## src/rtl/param_mem_loader.sv

```systemverilog
// Streams in_valid/in_data words into a DEPTH x WIDTH memory through an IDLE/LOAD/DONE FSM, with a registered read port.
// Defining MEM_LOADER_CKSUM_EN adds a cksum output: the running XOR of every word written during the current pass.
module param_mem_loader #(
  parameter int WIDTH  = 8,
  parameter int DEPTH  = 16,
  parameter int ADDR_W = 4
) (
  input  logic              clk,
  input  logic              rst,
  input  logic              start,
  input  logic              abort,
  input  logic              in_valid,
  input  logic [WIDTH-1:0]  in_data,
  output logic              in_ready,
  input  logic [ADDR_W-1:0] rd_addr,
  output logic [WIDTH-1:0]  rd_data,
  output logic              busy,
  output logic              done,
  output logic [ADDR_W:0]   count
`ifdef MEM_LOADER_CKSUM_EN
  ,
  output logic [WIDTH-1:0]  cksum
`endif
);

  typedef enum logic [1:0] {IDLE, LOAD, DONE} state_t;

  localparam logic [ADDR_W:0] LAST_CNT  = (ADDR_W+1)'(DEPTH - 1);
  localparam logic [ADDR_W:0] DEPTH_CNT = (ADDR_W+1)'(DEPTH);

  state_t            state;
  state_t            state_next;
  logic [ADDR_W-1:0] ptr;
  logic              xfer;
  logic              enter_load;
  logic [WIDTH-1:0]  mem [0:DEPTH-1];

  // NOTE: sequential state uses non-blocking (<=) so every register samples pre-edge values.
  always_ff @(posedge clk) begin
    if (rst) state <= IDLE;
    else     state <= state_next;
  end

  // NOTE: every always_comb output gets a default first so no path can infer a latch.
  always_comb begin
    state_next = state;
    xfer       = 1'b0;
    enter_load = 1'b0;
    case (state)
      IDLE, DONE: begin
        if (start) begin
          state_next = LOAD;
          enter_load = 1'b1;
        end
      end
      LOAD: begin
        // abort takes priority over a transfer presented on the same cycle
        if (abort) begin
          state_next = IDLE;
        end else if (in_valid) begin
          xfer = 1'b1;
          if (count == LAST_CNT) state_next = DONE;
        end
      end
      default: state_next = IDLE;
    endcase
  end

  assign in_ready = (state == LOAD);
  assign busy     = (state == LOAD);
  assign done     = (state == DONE);

  // count saturates at DEPTH by construction: the transfer that reaches DEPTH also leaves LOAD
  always_ff @(posedge clk) begin
    if (rst) begin
      ptr   <= '0;
      count <= '0;
    end else if (enter_load) begin
      ptr   <= '0;
      count <= '0;
    end else if (xfer) begin
      ptr   <= ptr + 1'b1;
      count <= count + 1'b1;
    end
  end

  // NOTE: the memory array has no reset; contents survive rst, and the array maps onto plain RAM.
  always_ff @(posedge clk) begin
    if (xfer && !rst) mem[ptr] <= in_data;
  end

  // A read of the address being written on the same edge returns the old word.
  always_ff @(posedge clk) begin
    if (rst)                           rd_data <= '0;
    else if ({1'b0, rd_addr} < DEPTH_CNT) rd_data <= mem[rd_addr];
    else                               rd_data <= '0;
  end

`ifdef MEM_LOADER_CKSUM_EN
  always_ff @(posedge clk) begin
    if (rst || enter_load) cksum <= '0;
    else if (xfer)         cksum <= cksum ^ in_data;
  end
`endif

endmodule

```

## config.mk

```make
export PLATFORM = ihp-sg13g2
export DESIGN_NAME = param_mem_loader
export DESIGN_NICKNAME = d
export VERILOG_FILES = /design/src/rtl/param_mem_loader.sv
export SDC_FILE = /design/constraint.sdc
export NUM_CORES = 1
export LEC_CHECK = 0
export ABC_AREA = 1
export BUFFER_PORTS_ARGS = -buffer_cell sg13g2_buf_2
export CORE_ASPECT_RATIO = 0.8
export CORE_MARGIN = 35
export CORE_UTILIZATION = 25
export DETAILED_ROUTE_END_ITERATION = 8
export PLACE_DENSITY = 0.47
export SETUP_SLACK_MARGIN = 0.3
export SYNTH_ARGS = -nofsm -noshare
export SYNTH_HDL_FRONTEND = slang
export SYNTH_SLANG_ARGS = --single-unit
```

## constraint.sdc

```tcl
create_clock -name clk -period 2.8 [get_ports clk]
set_clock_uncertainty 0.1 [all_clocks]
set_input_delay 0.84 -clock clk [delete_from_list [all_inputs] [get_ports clk]]
set_output_delay 0.84 -clock clk [all_outputs]
set_load 0.05 [all_outputs]
```

==> summary by stage, run 1 <==
Placement
The HPWL after detailed placement is 24700 um. Buffers placed on the I/O ports in this run total 32. The post-placement setup slack is 347 ps.

The weighted congestion reported at the end of routability-driven placement is 0.457.

Min path
The min-delay analysis places its worst path in the category register to register. The startpoint identified for the worst hold timing path is mem[3][0]$_DFFE_PP_. The number of instances on the worst hold path is 2.

STA
Of the available clock period, the critical path in the final layout requires 0.725. The final hold violation count is 0. At the pin with the least slew margin, the transition time is 493 ps. The aggregate negative setup slack is 0 ps. The max-fanout violation count is 1.

The routed design could run at a clock period as short as 2030 ps. Once routing completed, OpenROAD measured the worst setup slack at 770 ps. Derived from the worst setup path, the maximum achievable clock frequency is 493 MHz.

Setup repair after global routing left no endpoint under its margin. The final count of pins violating max slew is 0. The relative slew slack is 0.804.

The setup violation total in the final timing report is 0.

Floorplanning
Measured along the x axis, the die boundary spans 335 um. The floorplan has 55 rows. The core region is 55000 um^2.

Across the placement rows, the number of tap cells is 0. The floorplan step defined a die boundary enclosing 94300 um^2. For this configuration, the core starts out at a cell density of 0.255.

The number of top-level pins is 33. The chip height is 282 um.

Critical path
The critical-path cell with the highest stage delay is sg13g2_buf_4. The critical path required time is 2950 ps. The critical path class is input port to register.

The launching instance or port of the critical path is rd_addr[2]. The endpoint of the worst-slack reg-to-reg timing path is mem[1][6]$_DFFE_PP_. STA classifies the critical path startpoint as an input port.

The start of the worst register-to-register path is state[0]$_SDFFE_PP0P_. The end of the critical path is rd_data[0]$_SDFF_PP0_. The biggest cell delay along the critical path is 200 ps.

The number of cells on the worst reg-to-reg path is 9. The library cell appearing most often on the critical path is sg13g2_nand3_1. Data on the critical path arrives at its endpoint at 2180 ps.

STA classifies the critical path endpoint as a register. Of all nets on the critical path, the largest fanout is 8. Walking the worst path, the cells encountered are buf_2 -> inv_1 -> buf_4 -> buf_8 -> buf_1 -> buf_2 -> nand2_1 -> nand3_1 -> nand3_1 -> nand3_1 -> nand2_1 -> nor2b_1. The worst-case register-to-register setup slack is 1100 ps.

Synthesis
The number of unique standard cell types used by synthesis is 25. For this run, the leading register cell type out of synthesis is sg13g2_dfrbpq_1. The synthesized design spends more area on one cell type than any other, namely sg13g2_dfrbpq_1. The count of synthesis-stage warnings from yosys is 1.

The mean area per synthesized cell is 14.4 um^2. Of the post-synthesis cell area, the dominant cell type holds 0.514. The gate count after technology mapping is 972. The area of the mapped netlist is 14000 um^2. For this run, the register share of the synthesized area comes to 0.514. The number of storage elements in the synthesis netlist is 147. After synthesis, the cell types taking the most area are sg13g2_dfrbpq_1 51%, sg13g2_nand2_1 19%, sg13g2_nand3_1 15%.

Clocking
The root buffer cell chosen for the clock tree is sg13g2_buf_8. The buffer levels on the longest clock path is 3. The clock-pin transition on the worst setup and hold timing paths is 30 ps.

The post-cts sizing count is 0. The tree built by TritonCTS fans out to 147 sinks. In this run the number of H-tree levels came out at 5.

TritonCTS built the clock tree. The worst-skew pair later-pin latency is 380 ps. The number of hold-repair buffers added at the cts stage is 0. The number of clock buffers added by TritonCTS is 49. The number of buffers inserted by post-CTS setup repair is 0.

Run status
The final reports fail on fanout limit. The run finished, with violations left.

Drt
Across all layers, the routed design uses 6582 vias. The count of TritonRoute iterations in the first routing pass is 4. After detailed routing, the number of vias per cell comes to 5.31. The total wirelength of the detailed-routed design is 31900 um. In the routed design, unresolved DRC markers number 0. The detail route stage leaves a number of antenna-violating nets equal to 0. The DRC marker count from the first detailed-route iteration is 190. Dividing the detail-routed wire length by the instance count gives 25.7 um.

GRT
The combined global-route utilization of all metal layers is 0.0451. The via count of the first global-routing pass is 7087. Global routing finished with a remaining overflow of 0. The initial antenna violation count is 0.

The maximum number of pins on one net before global-route repair is 17. The wire length of the first global-routing pass is 49100 um.

Power and ir drop
In this run the power spent charging and discharging nets is 0.958 mW. The switching share of power is 0.170. The share of total power dissipated in the clock network is 0.442. The internal cell power is 4.67 mW.

Dividing total power by cell area gives a power density of 333 nW/um^2. In this run the static leakage power is 2430 nW. The share of total power dissipated in sequential elements is 0.517. The proportion of power drawn by combinational gates is 0.041. VDD sags by at most 5.50 mV.

Final layout
The number of nets in the layout is 1246. In the final layout, the share of cells above drive strength 1 is 0.0935. Relative to the synthesized area, the layout overhead comes to 20.9%. The fraction of the core area covered by cells at the end of the flow is 0.308. The total inserted antenna cells is 0. The layout has 3747 filler cells.

Run
The number of maximum-capacitance constraint violations is 0.
-- critical path: cells and delay by family --
family	cells	cell delay [ps]
buffers and inverters	6	860
and+or+nand+nor	6	470
-- cell usage after synthesis (2+ instances only) --
library cell	instances
sg13g2_nand2b_1	19
sg13g2_buf_1	52
sg13g2_a21oi_1	18
sg13g2_buf_8	13
sg13g2_inv_1	41
sg13g2_nand2_2	18
sg13g2_nor4_1	3
sg13g2_nand4_1	2
sg13g2_o21ai_1	4
sg13g2_inv_4	2
sg13g2_dfrbpq_1	147
sg13g2_nor3_1	5
sg13g2_nor2b_1	6
sg13g2_buf_2	5
sg13g2_nand2_1	374
sg13g2_buf_4	6
sg13g2_nand3_1	228
sg13g2_nor2_1	21
sg13g2_nor2_2	2
-- worst min-delay path by stage --
stage                            to  slack (ps)
5_1_grt        mem[11][3]$_DFFE_PP_         200
4_1_cts         mem[6][3]$_DFFE_PP_         190
6_report        mem[3][0]$_DFFE_PP_         180
3_5_place_dp    mem[6][3]$_DFFE_PP_         180
3_3_place_gp    mem[0][2]$_DFFE_PP_         170
2_1_floorplan   mem[3][5]$_DFFE_PP_         160
-- cell usage in the layout (no fill, tap or decap) --
cell type | synthesis | layout
sg13g2_tiehi | 1 | 147
sg13g2_nand3b_1 | 1 | 1
sg13g2_nand3_1 | 228 | 228
sg13g2_nor2_1 | 21 | 21
sg13g2_nor2b_1 | 6 | 6
sg13g2_nand4_1 | 2 | 2
sg13g2_nand2_1 | 374 | 374
sg13g2_buf_2 | 5 | 40
sg13g2_and2_1 | 1 | 1
sg13g2_xor2_1 | 1 | 1
sg13g2_nor4_1 | 3 | 3
sg13g2_dfrbpq_1 | 147 | 147
sg13g2_a21oi_1 | 18 | 18
sg13g2_nor3_1 | 5 | 5
sg13g2_buf_4 | 6 | 2
sg13g2_xnor2_1 | 1 | 1
sg13g2_buf_8 | 13 | 35
sg13g2_buf_16 | 0 | 16
sg13g2_nor2_2 | 2 | 2
sg13g2_nor3_2 | 1 | 1
sg13g2_nand2_2 | 18 | 18
sg13g2_inv_4 | 2 | 2
sg13g2_o21ai_1 | 4 | 4
sg13g2_buf_1 | 52 | 92
sg13g2_nand2b_1 | 19 | 19
sg13g2_inv_1 | 41 | 54
-- registers in the layout, indices dropped and copies added, names as in the netlist --
signal / count
rd_data: 8
state: 2
count: 5
ptr: 4
mem: 128
-- cell families (layout without fill, tap and decap cells) --
group	count (synthesis)	count (layout)	share of synthesized area
DFF	147	147	0.514
AOI/OAI and AO/OA	22	22	0.0142
and+or+nand+nor	681	681	0.394
buffers and inverters	119	241	0.0757
xor gates and xnor gates	2	2	0.00207
other	1	147	0.000518
-- layout make-up --
cell class                      instances  area [um^2]  area share
Inverter                               43          245      0.0145
Tie cell                              147         1070      0.0630
Clock inverter                         13         70.8     0.00418
Multi-Input combinational cell        705         5750       0.339
Clock buffer                           49         1500      0.0888
Sequential cell                       147         7200       0.425
Timing Repair Buffer                  136         1110      0.0653
-- power by group through the flow --
stage	registers [mW]	logic [mW]	clock network, mW
after global routing	2.91	0.262	2.62
after detailed placement	2.94	0.229	0
after CTS	2.91	0.230	2.52
after floorplan	2.95	0.136	0
final	2.91	0.229	2.49
after global placement	2.94	0.229	0
-- metrics by stage --
stage	power, mW	hold WS, ps	cells	instance area (um^2)
2_1_floorplan	3.08	163	1118	15100
3_3_place_gp	3.17	174	1177	15400
3_5_place_dp	3.17	177	1178	15400
4_1_cts	5.67	185	1240	16900
5_1_grt	5.80	196	1240	16900
6_report	5.63	182	1240	16900
-- routing by layer --
| metal | vias up | wire length (um) | GRT usage |
|---|---|---|---|
| Metal5 | - | 21 | 0 |
| Metal4 | 2 | 262 | 0 |
| Metal3 | 48 | 15800 | 0.0834 |
| Metal2 | 2908 | 15800 | 0.0980 |
| Metal1 | 3624 | - | - |
Power figures use the tool's default switching activity.
==> run 2: changes to the inputs <==
- PLACE_DENSITY: 0.47 -> 0.49
- clock period: 2.8 -> 1.8 ns (I/O delays scaled with it)
==> run 2 against run 1 <==
The run still ends with fanout limit unresolved. First-iteration DRC count increased by 7.4%. Global-route usage up 0.16 points. Design area increased by 3.9%. Register-to-register slack worse by 760 ps. Sequential share of layout area down 1.6 points. Count of clock-buffer cells in the layout unchanged. Critical endpoint is now done. Largest cell class unchanged.
==> summary by stage, run 2 (synthesis gave the netlist of run 1 again) <==
Run status
The run finished, with violations left. The final reports fail on fanout limit.

Floorplanning
The row count is 55 (unchanged). The overall die area is 94300 um^2 (unchanged). The number of tap cells added at floorplan was 0 (unchanged). The initial cell density of the core is 0.255 (unchanged).

The placeable core region was 55000 um^2 (unchanged). The number of top-level pins is 33 (unchanged). The overall die width is 335 um (unchanged). The chip height is 282 um (unchanged).

Drt
The remaining routing DRC violations is 0 (unchanged). The detail-routed net length per standard cell is 26.1 um (+1.5%). The mean number of vias per cell is 5.29 (-0.33%). The detailed router used layers up to and including Metal4. The DRC marker count from the first detailed-route iteration is 204 (+7.4%).

The sum of routed wire segments on Metal2 is 16300 um (+3.0%). The count of TritonRoute iterations in the first routing pass was 4 (unchanged). The total number of vias is 6793 (+3.2%). The routed length on Metal3 is 17100 um (+8.0%). The total wirelength of the detailed-routed design came to 33500 um (+5.1%). The count of antenna-violating nets left after detailed routing was 0 (unchanged).

The detailed-routed wire length on Metal4 is 169 um (-35%).

Clocking
The clock buffer count from CTS is 49 (unchanged). TritonCTS built the clock tree. The number of H-tree levels is 5 (unchanged). The buffer levels on the longest clock path is 3 (unchanged).

The number of hold-repair buffers added at the cts stage came to 0 (unchanged). The total number of clock tree sinks is 147 (unchanged). The tree is rooted in a sg13g2_buf_8. The worst-skew pair later-pin latency is 370 ps (about the same). The clock-pin transition on the worst setup and hold timing paths was 30 ps (about the same).

GRT
The initial antenna violation count is 0 (unchanged). The wire length of the first global-routing pass came to 50400 um (+2.7%). The remaining global-route overflow was 0 (unchanged). The maximum number of pins on one net before global-route repair was 17 (unchanged). The combined global-route utilization of all metal layers was 0.0467 (+0.00156).

The via count of the first global-routing pass is 7211 (+1.7%).

STA
Timing would allow up to 681 MHz. The minimum hold slack is 182 ps (-0.354 ps). In the finished design, the share of the clock period the worst path needs comes to 0.816. The max-fanout violation count was 1 (unchanged). The aggregate negative setup slack is 0 ps (unchanged). The clock period could shrink to 1470 ps. The relative slew slack came to 0.880 (+0.0769). The setup violation total in the final timing report is 0 (unchanged). Setup repair after global routing could not meet its margin everywhere. The pin slew with the least headroom to its limit was 300 ps (-193 ps).

The final hold violation count is 0 (unchanged). The final count of pins violating max slew is 0 (unchanged).

Min path
The class of the tightest hold or removal check is register to register.

Power and ir drop
The proportion of power drawn by combinational gates is 0.046 (+0.005). The cell leakage power was 2400 nW (-1.3%). The total power per unit cell area is 501 nW/um^2 (+51%). The switching share of power is 0.171 (+0.00141).

The reported net switching power came to 1.51 mW (+58%). The sequential group share of total power is 0.514 (-0.003). The largest vdd supply drop is 18.8 mV (+240%). The internal cell power is 7.30 mW (+56%). The relative contribution of the clock network to total power came to 0.440 (-0.002).

Final layout
Ranked by flip-flop count, first place goes to mem. The total inserted antenna cells is 0 (unchanged). The fraction of layout cells with a size suffix above 1 is 0.123 (+0.0295). In the final layout, the registers with the most flip-flops are mem (128), rd_data (8), count (5).

The number of nets in the layout is 1290 (+3.5%). Leaving out fill and tap cells, the most frequent cell in the layout is sg13g2_nand2_1. The number of flip-flops under the largest register name was 128 (unchanged). In the layout the commonest cells are 374 x sg13g2_nand2_1, 228 x sg13g2_nand3_1, 147 x sg13g2_tiehi, 145 x sg13g2_dfrbpq_1, 100 x sg13g2_buf_1.

Relative to the synthesized area, the layout overhead comes to 25.6%. The fraction of the core area covered by cells at the end of the flow was 0.320 (+0.0120).

Critical path
By startpoint and endpoint, the worst setup path is classified as register to primary output. The worst-case register-to-register setup slack is 340 ps (-760 ps). The signal arrival time at the worst endpoint is 830 ps (-1350 ps). The nature of the critical path endpoint is a primary output. The peak fanout along the critical path is 2 (-6). STA classifies the critical path startpoint as a register. The critical path required time is 1160 ps (-1790 ps).

Placement
The post-detailed-placement half-perimeter wirelength came to 25800 um (+4.5%). The weighted congestion reported at the end of routability-driven placement is 0.459 (+0.50%). The count of buffers from port buffering came to 32 (unchanged).

Run
The number of maximum-capacitance constraint violations is 0 (unchanged).
==> run 2: stage by stage <==
stage | worst slack, ps | instance area [um^2] | power [mW] | cells
floorplan | 303 | 15100 | 4.79 | 1118
global placement | -45.2 | 15800 | 4.97 | 1207
detailed placement | -22.2 | 15800 | 4.96 | 1207
CTS | 271 | 17500 | 8.87 | 1271
global route | 250 | 17600 | 9.09 | 1284
finish | 332 | 17600 | 8.82 | 1284
==> run 2: final cells by class <==
type	count	area (um^2)
multi-input cells	705	5770
flip-flops and latches	147	7200
clock buffers	49	1500
repair buffers	180	1740
clock inverters	13	70.8
fillers	3730	37400
tie cells	147	1070
inverters	43	245
==> run 2: worst max-delay path, stage by stage, from the launching register on <==
cell and delay, ps:
sg13g2_dfrbpq_2 190, sg13g2_buf_1 90, sg13g2_nor2_2 80, sg13g2_buf_8 100
==> run 2: layer usage <==
| metal | track usage | vias up |
|---|---|---|
| Metal1 | - | 3711 |
| Metal2 | 0.0981 | 3046 |
| Metal3 | 0.0890 | 36 |
| Metal4 | 0 | 0 |
| Metal5 | 0 | - |
==> run 2: worst paths after layout <==
check,from,endpoint,cells after the start
worst min-delay path,mem[5][5]$_DFFE_PP_,mem[5][5]$_DFFE_PP_,2
worst min register to register,mem[5][5]$_DFFE_PP_,mem[5][5]$_DFFE_PP_,2
worst max register to register,state[0]$_SDFFE_PP0P_,mem[13][3]$_DFFE_PP_,10
worst max-delay path,state[0]$_SDFFE_PP0P_,done,3
==> run 2: what timing repair did <==
action	in CTS	in global routing
gates resized for setup	9	3
setup buffers	2	13
setup endpoints to repair	27	98
pin swaps	1	1
==> run 2: power groups by stage <==
| stage | Clock [mW] | Sequential (mW) | Combinational [mW] |
|---|---|---|---|
| after CTS | 3.93 | 4.53 | 0.405 |
| final | 3.88 | 4.53 | 0.404 |
| after global placement | 0 | 4.57 | 0.395 |
| after floorplan | 0 | 4.58 | 0.212 |
| after global routing | 4.11 | 4.54 | 0.452 |
| after detailed placement | 0 | 4.57 | 0.395 |
==> run 3: changes to the inputs <==
- ABC_AREA: 1 -> 0
- PLACE_DENSITY: 0.49 -> 0.48
- clock period: 1.8 -> 1.51 ns (I/O delays scaled with it)
==> run 3 against run 2 <==
The flow still finishes with violations (fanout limit). Synthesized cell count is 47% lower. Global-route usage is 0.79 points lower. Via count down 36%. Setup slack worse by 170 ps. Synthesized area is 12% lower. Clock power up 18%. Wire length shrank 26%. Count of clock-buffer cells in the layout stayed put. Utilization rose by 2.3 points. Flip-flop and latch count unchanged. Register-to-register slack got worse by 180 ps. Largest cell class unchanged. Largest power group unchanged.
==> summary by stage, run 3 <==
Run status
The flow ran to the end, but the final reports show violations. The final reports fail on fanout limit.

STA
The fmax is 741 MHz. The shortest clock period the worst path allows after layout is 1350 ps. The setup violation total in the final timing report is 0 (unchanged). The final count of pins violating max slew is 0 (unchanged). The relative slew slack came to 0.884 (+0.00399). The minimum hold slack is 187 ps (+5.37 ps).

Dividing the final minimum period by the clock period gives 0.893. The worst setup margin is 161 ps (-171 ps). The final hold violation count is 0 (unchanged). The max-fanout violation count is 1 (unchanged). The pin slew with the least headroom to its limit is 290 ps (-9.99 ps). The aggregate negative setup slack is 0 ps (unchanged).

Setup repair after global routing could not meet its margin everywhere.

Synthesis
The count of synthesis-stage warnings from yosys was 1 (unchanged). The number of unique standard cell types used by synthesis came to 29 (+16%). The top-area cell type share of the netlist area is 0.582 (+0.0687). The most numerous cell in the Yosys netlist is sg13g2_dfrbpq_1.

The sequential share of the synthesized area is 0.582 (+0.0687). After synthesis, the most frequently instantiated cells are 147 x sg13g2_dfrbpq_1, 128 x sg13g2_mux2_1, 33 x sg13g2_buf_1. The most used flip-flop cell after synthesis is sg13g2_dfrbpq_1. The gate count after technology mapping is 513 (-47%). The mean area per synthesized cell is 24.1 um^2 (+67%). By area the synthesized netlist is led by sg13g2_dfrbpq_1 58%, sg13g2_mux2_1 19%, sg13g2_mux4_1 6.5%. Summed over all instances, the cell type with the most area after synthesis is sg13g2_dfrbpq_1. The area of the mapped netlist is 12400 um^2 (-12%). The number of storage elements in the synthesis netlist was 147 (unchanged).

Power and ir drop
The largest vdd supply drop is 26.8 mV (+43%). The cell leakage power is 2080 nW (-13%). The total power per unit cell area came to 634 nW/um^2 (+27%). The total power is 10.4 mW (+18%).

Critical path
The signal arrival time at the worst endpoint is 800 ps (-30 ps). For this design, the slowest cell found on the critical path is sg13g2_dfrbpq_1. The critical path required time is 960 ps (-200 ps). The critical path class is register to primary output. STA classifies the critical path endpoint as a primary output. The number of buffers and inverters on the critical path is 2 (unchanged). The biggest cell delay along the critical path is 170 ps (-20 ps). The peak fanout along the critical path was 4 (+2).

STA classifies the critical path startpoint as a register. Walking the worst path, the cells encountered are nand2b_2 -> inv_4 -> buf_8. In this design, the largest share of critical-path delay is due to flip-flops.

Min path
The class of the tightest hold or removal check is input port to register.

Floorplanning
The placeable core region was 47800 um^2 (-13%). The number of top-level pins is 33 (unchanged). The row count came to 51 (-7.3%). The overall die width is 319 um (-4.8%). The number of tap cells added at floorplan was 0 (unchanged). The initial cell density of the core is 0.258 (+0.00352). The chip height came to 269 um (-4.6%). The overall die area is 85700 um^2 (-9.2%).

Clocking
The clock-pin transition on the worst setup and hold timing paths is 20 ps (about the same). The total number of clock tree sinks is 147 (unchanged). The cell at the root of the clock tree is sg13g2_buf_8. The worst-skew pair later-pin latency is 370 ps (about the same). The number of hold-repair buffers added at the cts stage is 0 (unchanged).

The clock tree from TritonCTS is built. The buffer levels on the longest clock path is 3 (unchanged). The number of H-tree levels is 5 (unchanged). The clock buffer count from CTS came to 49 (unchanged).

Final layout
The number of flip-flops under the largest register name is 128 (unchanged). The combined area of the multi-input logic cells is 4720 um^2 (-18%). The largest register by flop count is mem.

The number of nets in the layout was 809 (-37%). In the layout the commonest cells are 147 x sg13g2_tiehi, 135 x sg13g2_dfrbpq_1, 128 x sg13g2_mux2_1, 76 x sg13g2_buf_8, 56 x sg13g2_buf_1. The filler cell count in the final layout came to 2981 (-20%). The area used by sequential logic in the layout is 7220 um^2 (+0.25%). In the final layout, the registers with the most flip-flops are mem (128), rd_data (8), count (5). The fraction of layout cells with a size suffix above 1 is 0.213 (+0.0899). The area growth from synthesis to layout is 32.8%.

The most common cell after layout, fill and taps aside is sg13g2_tiehi. The total inserted antenna cells came to 0 (unchanged).

GRT
The via count of the first global-routing pass came to 4891 (-32%). The wire length of the first global-routing pass came to 37400 um (-26%). The combined global-route utilization of all metal layers came to 0.0388 (-0.00788). The maximum number of pins on one net before global-route repair is 17 (unchanged). The initial antenna violation count came to 0 (unchanged). The remaining global-route overflow is 0 (unchanged).

Drt
The mean number of vias per cell is 5.41 (+2.2%). The count of antenna-violating nets left after detailed routing was 0 (unchanged). The remaining routing DRC violations came to 0 (unchanged). The total wirelength of the detailed-routed design is 24700 um (-26%). The detail-routed net length per standard cell is 30.8 um (+18%). The count of TritonRoute iterations in the first routing pass was 4 (unchanged). The total number of vias was 4343 (-36%). The DRC marker count from the first detailed-route iteration was 161 (-21%).

Placement
The post-detailed-placement half-perimeter wirelength is 18300 um (-29%). The weighted congestion reported at the end of routability-driven placement came to 0.481 (+4.8%). The count of buffers from port buffering is 32 (unchanged).

The post-placement setup slack is -214 ps (-192 ps).

Run
The number of maximum-capacitance constraint violations came to 0 (unchanged).
[run 3: changes by cell type after synthesis, moves of 21 or more]
cell            delta
sg13g2_nand2_1   -360
sg13g2_nand3_1   -213
sg13g2_mux2_1    +128
sg13g2_inv_1      -39
sg13g2_o21ai_1    +26
sg13g2_mux4_1     +21
[run 3: final timing paths]
check | endpoint | depth (start not counted) | slack (ps) | start
hold reg to reg | mem[9][6]$_DFFE_PP_ | 1 | 210 | mem[9][6]$_DFFE_PP_
setup reg to reg | mem[3][2]$_DFFE_PP_ | 8 | 160 | state[1]$_SDFFE_PP0P_
hold / removal | state[0]$_SDFFE_PP0P_ | 3 | 190 | start
setup / recovery | busy | 3 | 160 | state[1]$_SDFFE_PP0P_
[run 3: layout make-up]
cell class / count / area share
flip-flops and latches: 147 / 0.440
multi-input cells: 307 / 0.287
repair buffers: 137 / 0.110
clock buffers: 49 / 0.0916
tie cells: 147 / 0.0650
clock inverters: 13 / 0.00431
inverters: 3 / 0.00133
[run 3: power by group]
part / internal (mW) / switching [mW] / total [mW]
sequential: 5.38 / 0.0249 / 5.40
combinational: 0.209 / 0.228 / 0.437
clock: 3.16 / 1.40 / 4.57
[run 3: kinds of logic (layout without fill, tap and decap cells)]
group,count (synthesis),in the layout,synth area share
multiplexers,149,149,0.253
AND/OR/NAND/NOR,99,99,0.0710
XOR/XNOR,9,9,0.0106
AO/OA/AOI/OAI,50,50,0.0411
buffers and inverters,58,202,0.0417
other,1,147,0.000587
flip-flops,147,147,0.582
[run 3: through the flow]
| stage | cells | instance area [um^2] | utilization |
|---|---|---|---|
| global route | 803 | 16400 | 0.343 |
| CTS | 802 | 16400 | 0.342 |
| global placement | 721 | 14300 | 0.298 |
| finish | 803 | 16400 | 0.343 |
| floorplan | 659 | 13700 | - |
| detailed placement | 722 | 14300 | 0.299 |
[run 3: metal layers]
layer   routed length (um)  vias to the layer above  track usage
Metal5                   0                        -            0
Metal3               11200                       20       0.0657
Metal4                  58                        0            0
Metal2               13500                     1936       0.0918
Metal1                   -                     2387            -
[run 3: repair_timing]
| item | 4_1_cts | 5_1_grt |
|---|---|---|
| gates resized for setup | 60 | 12 |
| endpoints found under the setup margin | 148 | 154 |
| setup buffers | 18 | 1 |
| pin swaps | 5 | 5 |
| endpoints found under the hold margin | 0 | 0 |
[run 3: tightest hold or removal path: stages]
cell and delay [ps]:
sg13g2_buf_2 60, sg13g2_nand2b_1 50, sg13g2_a21oi_1 60
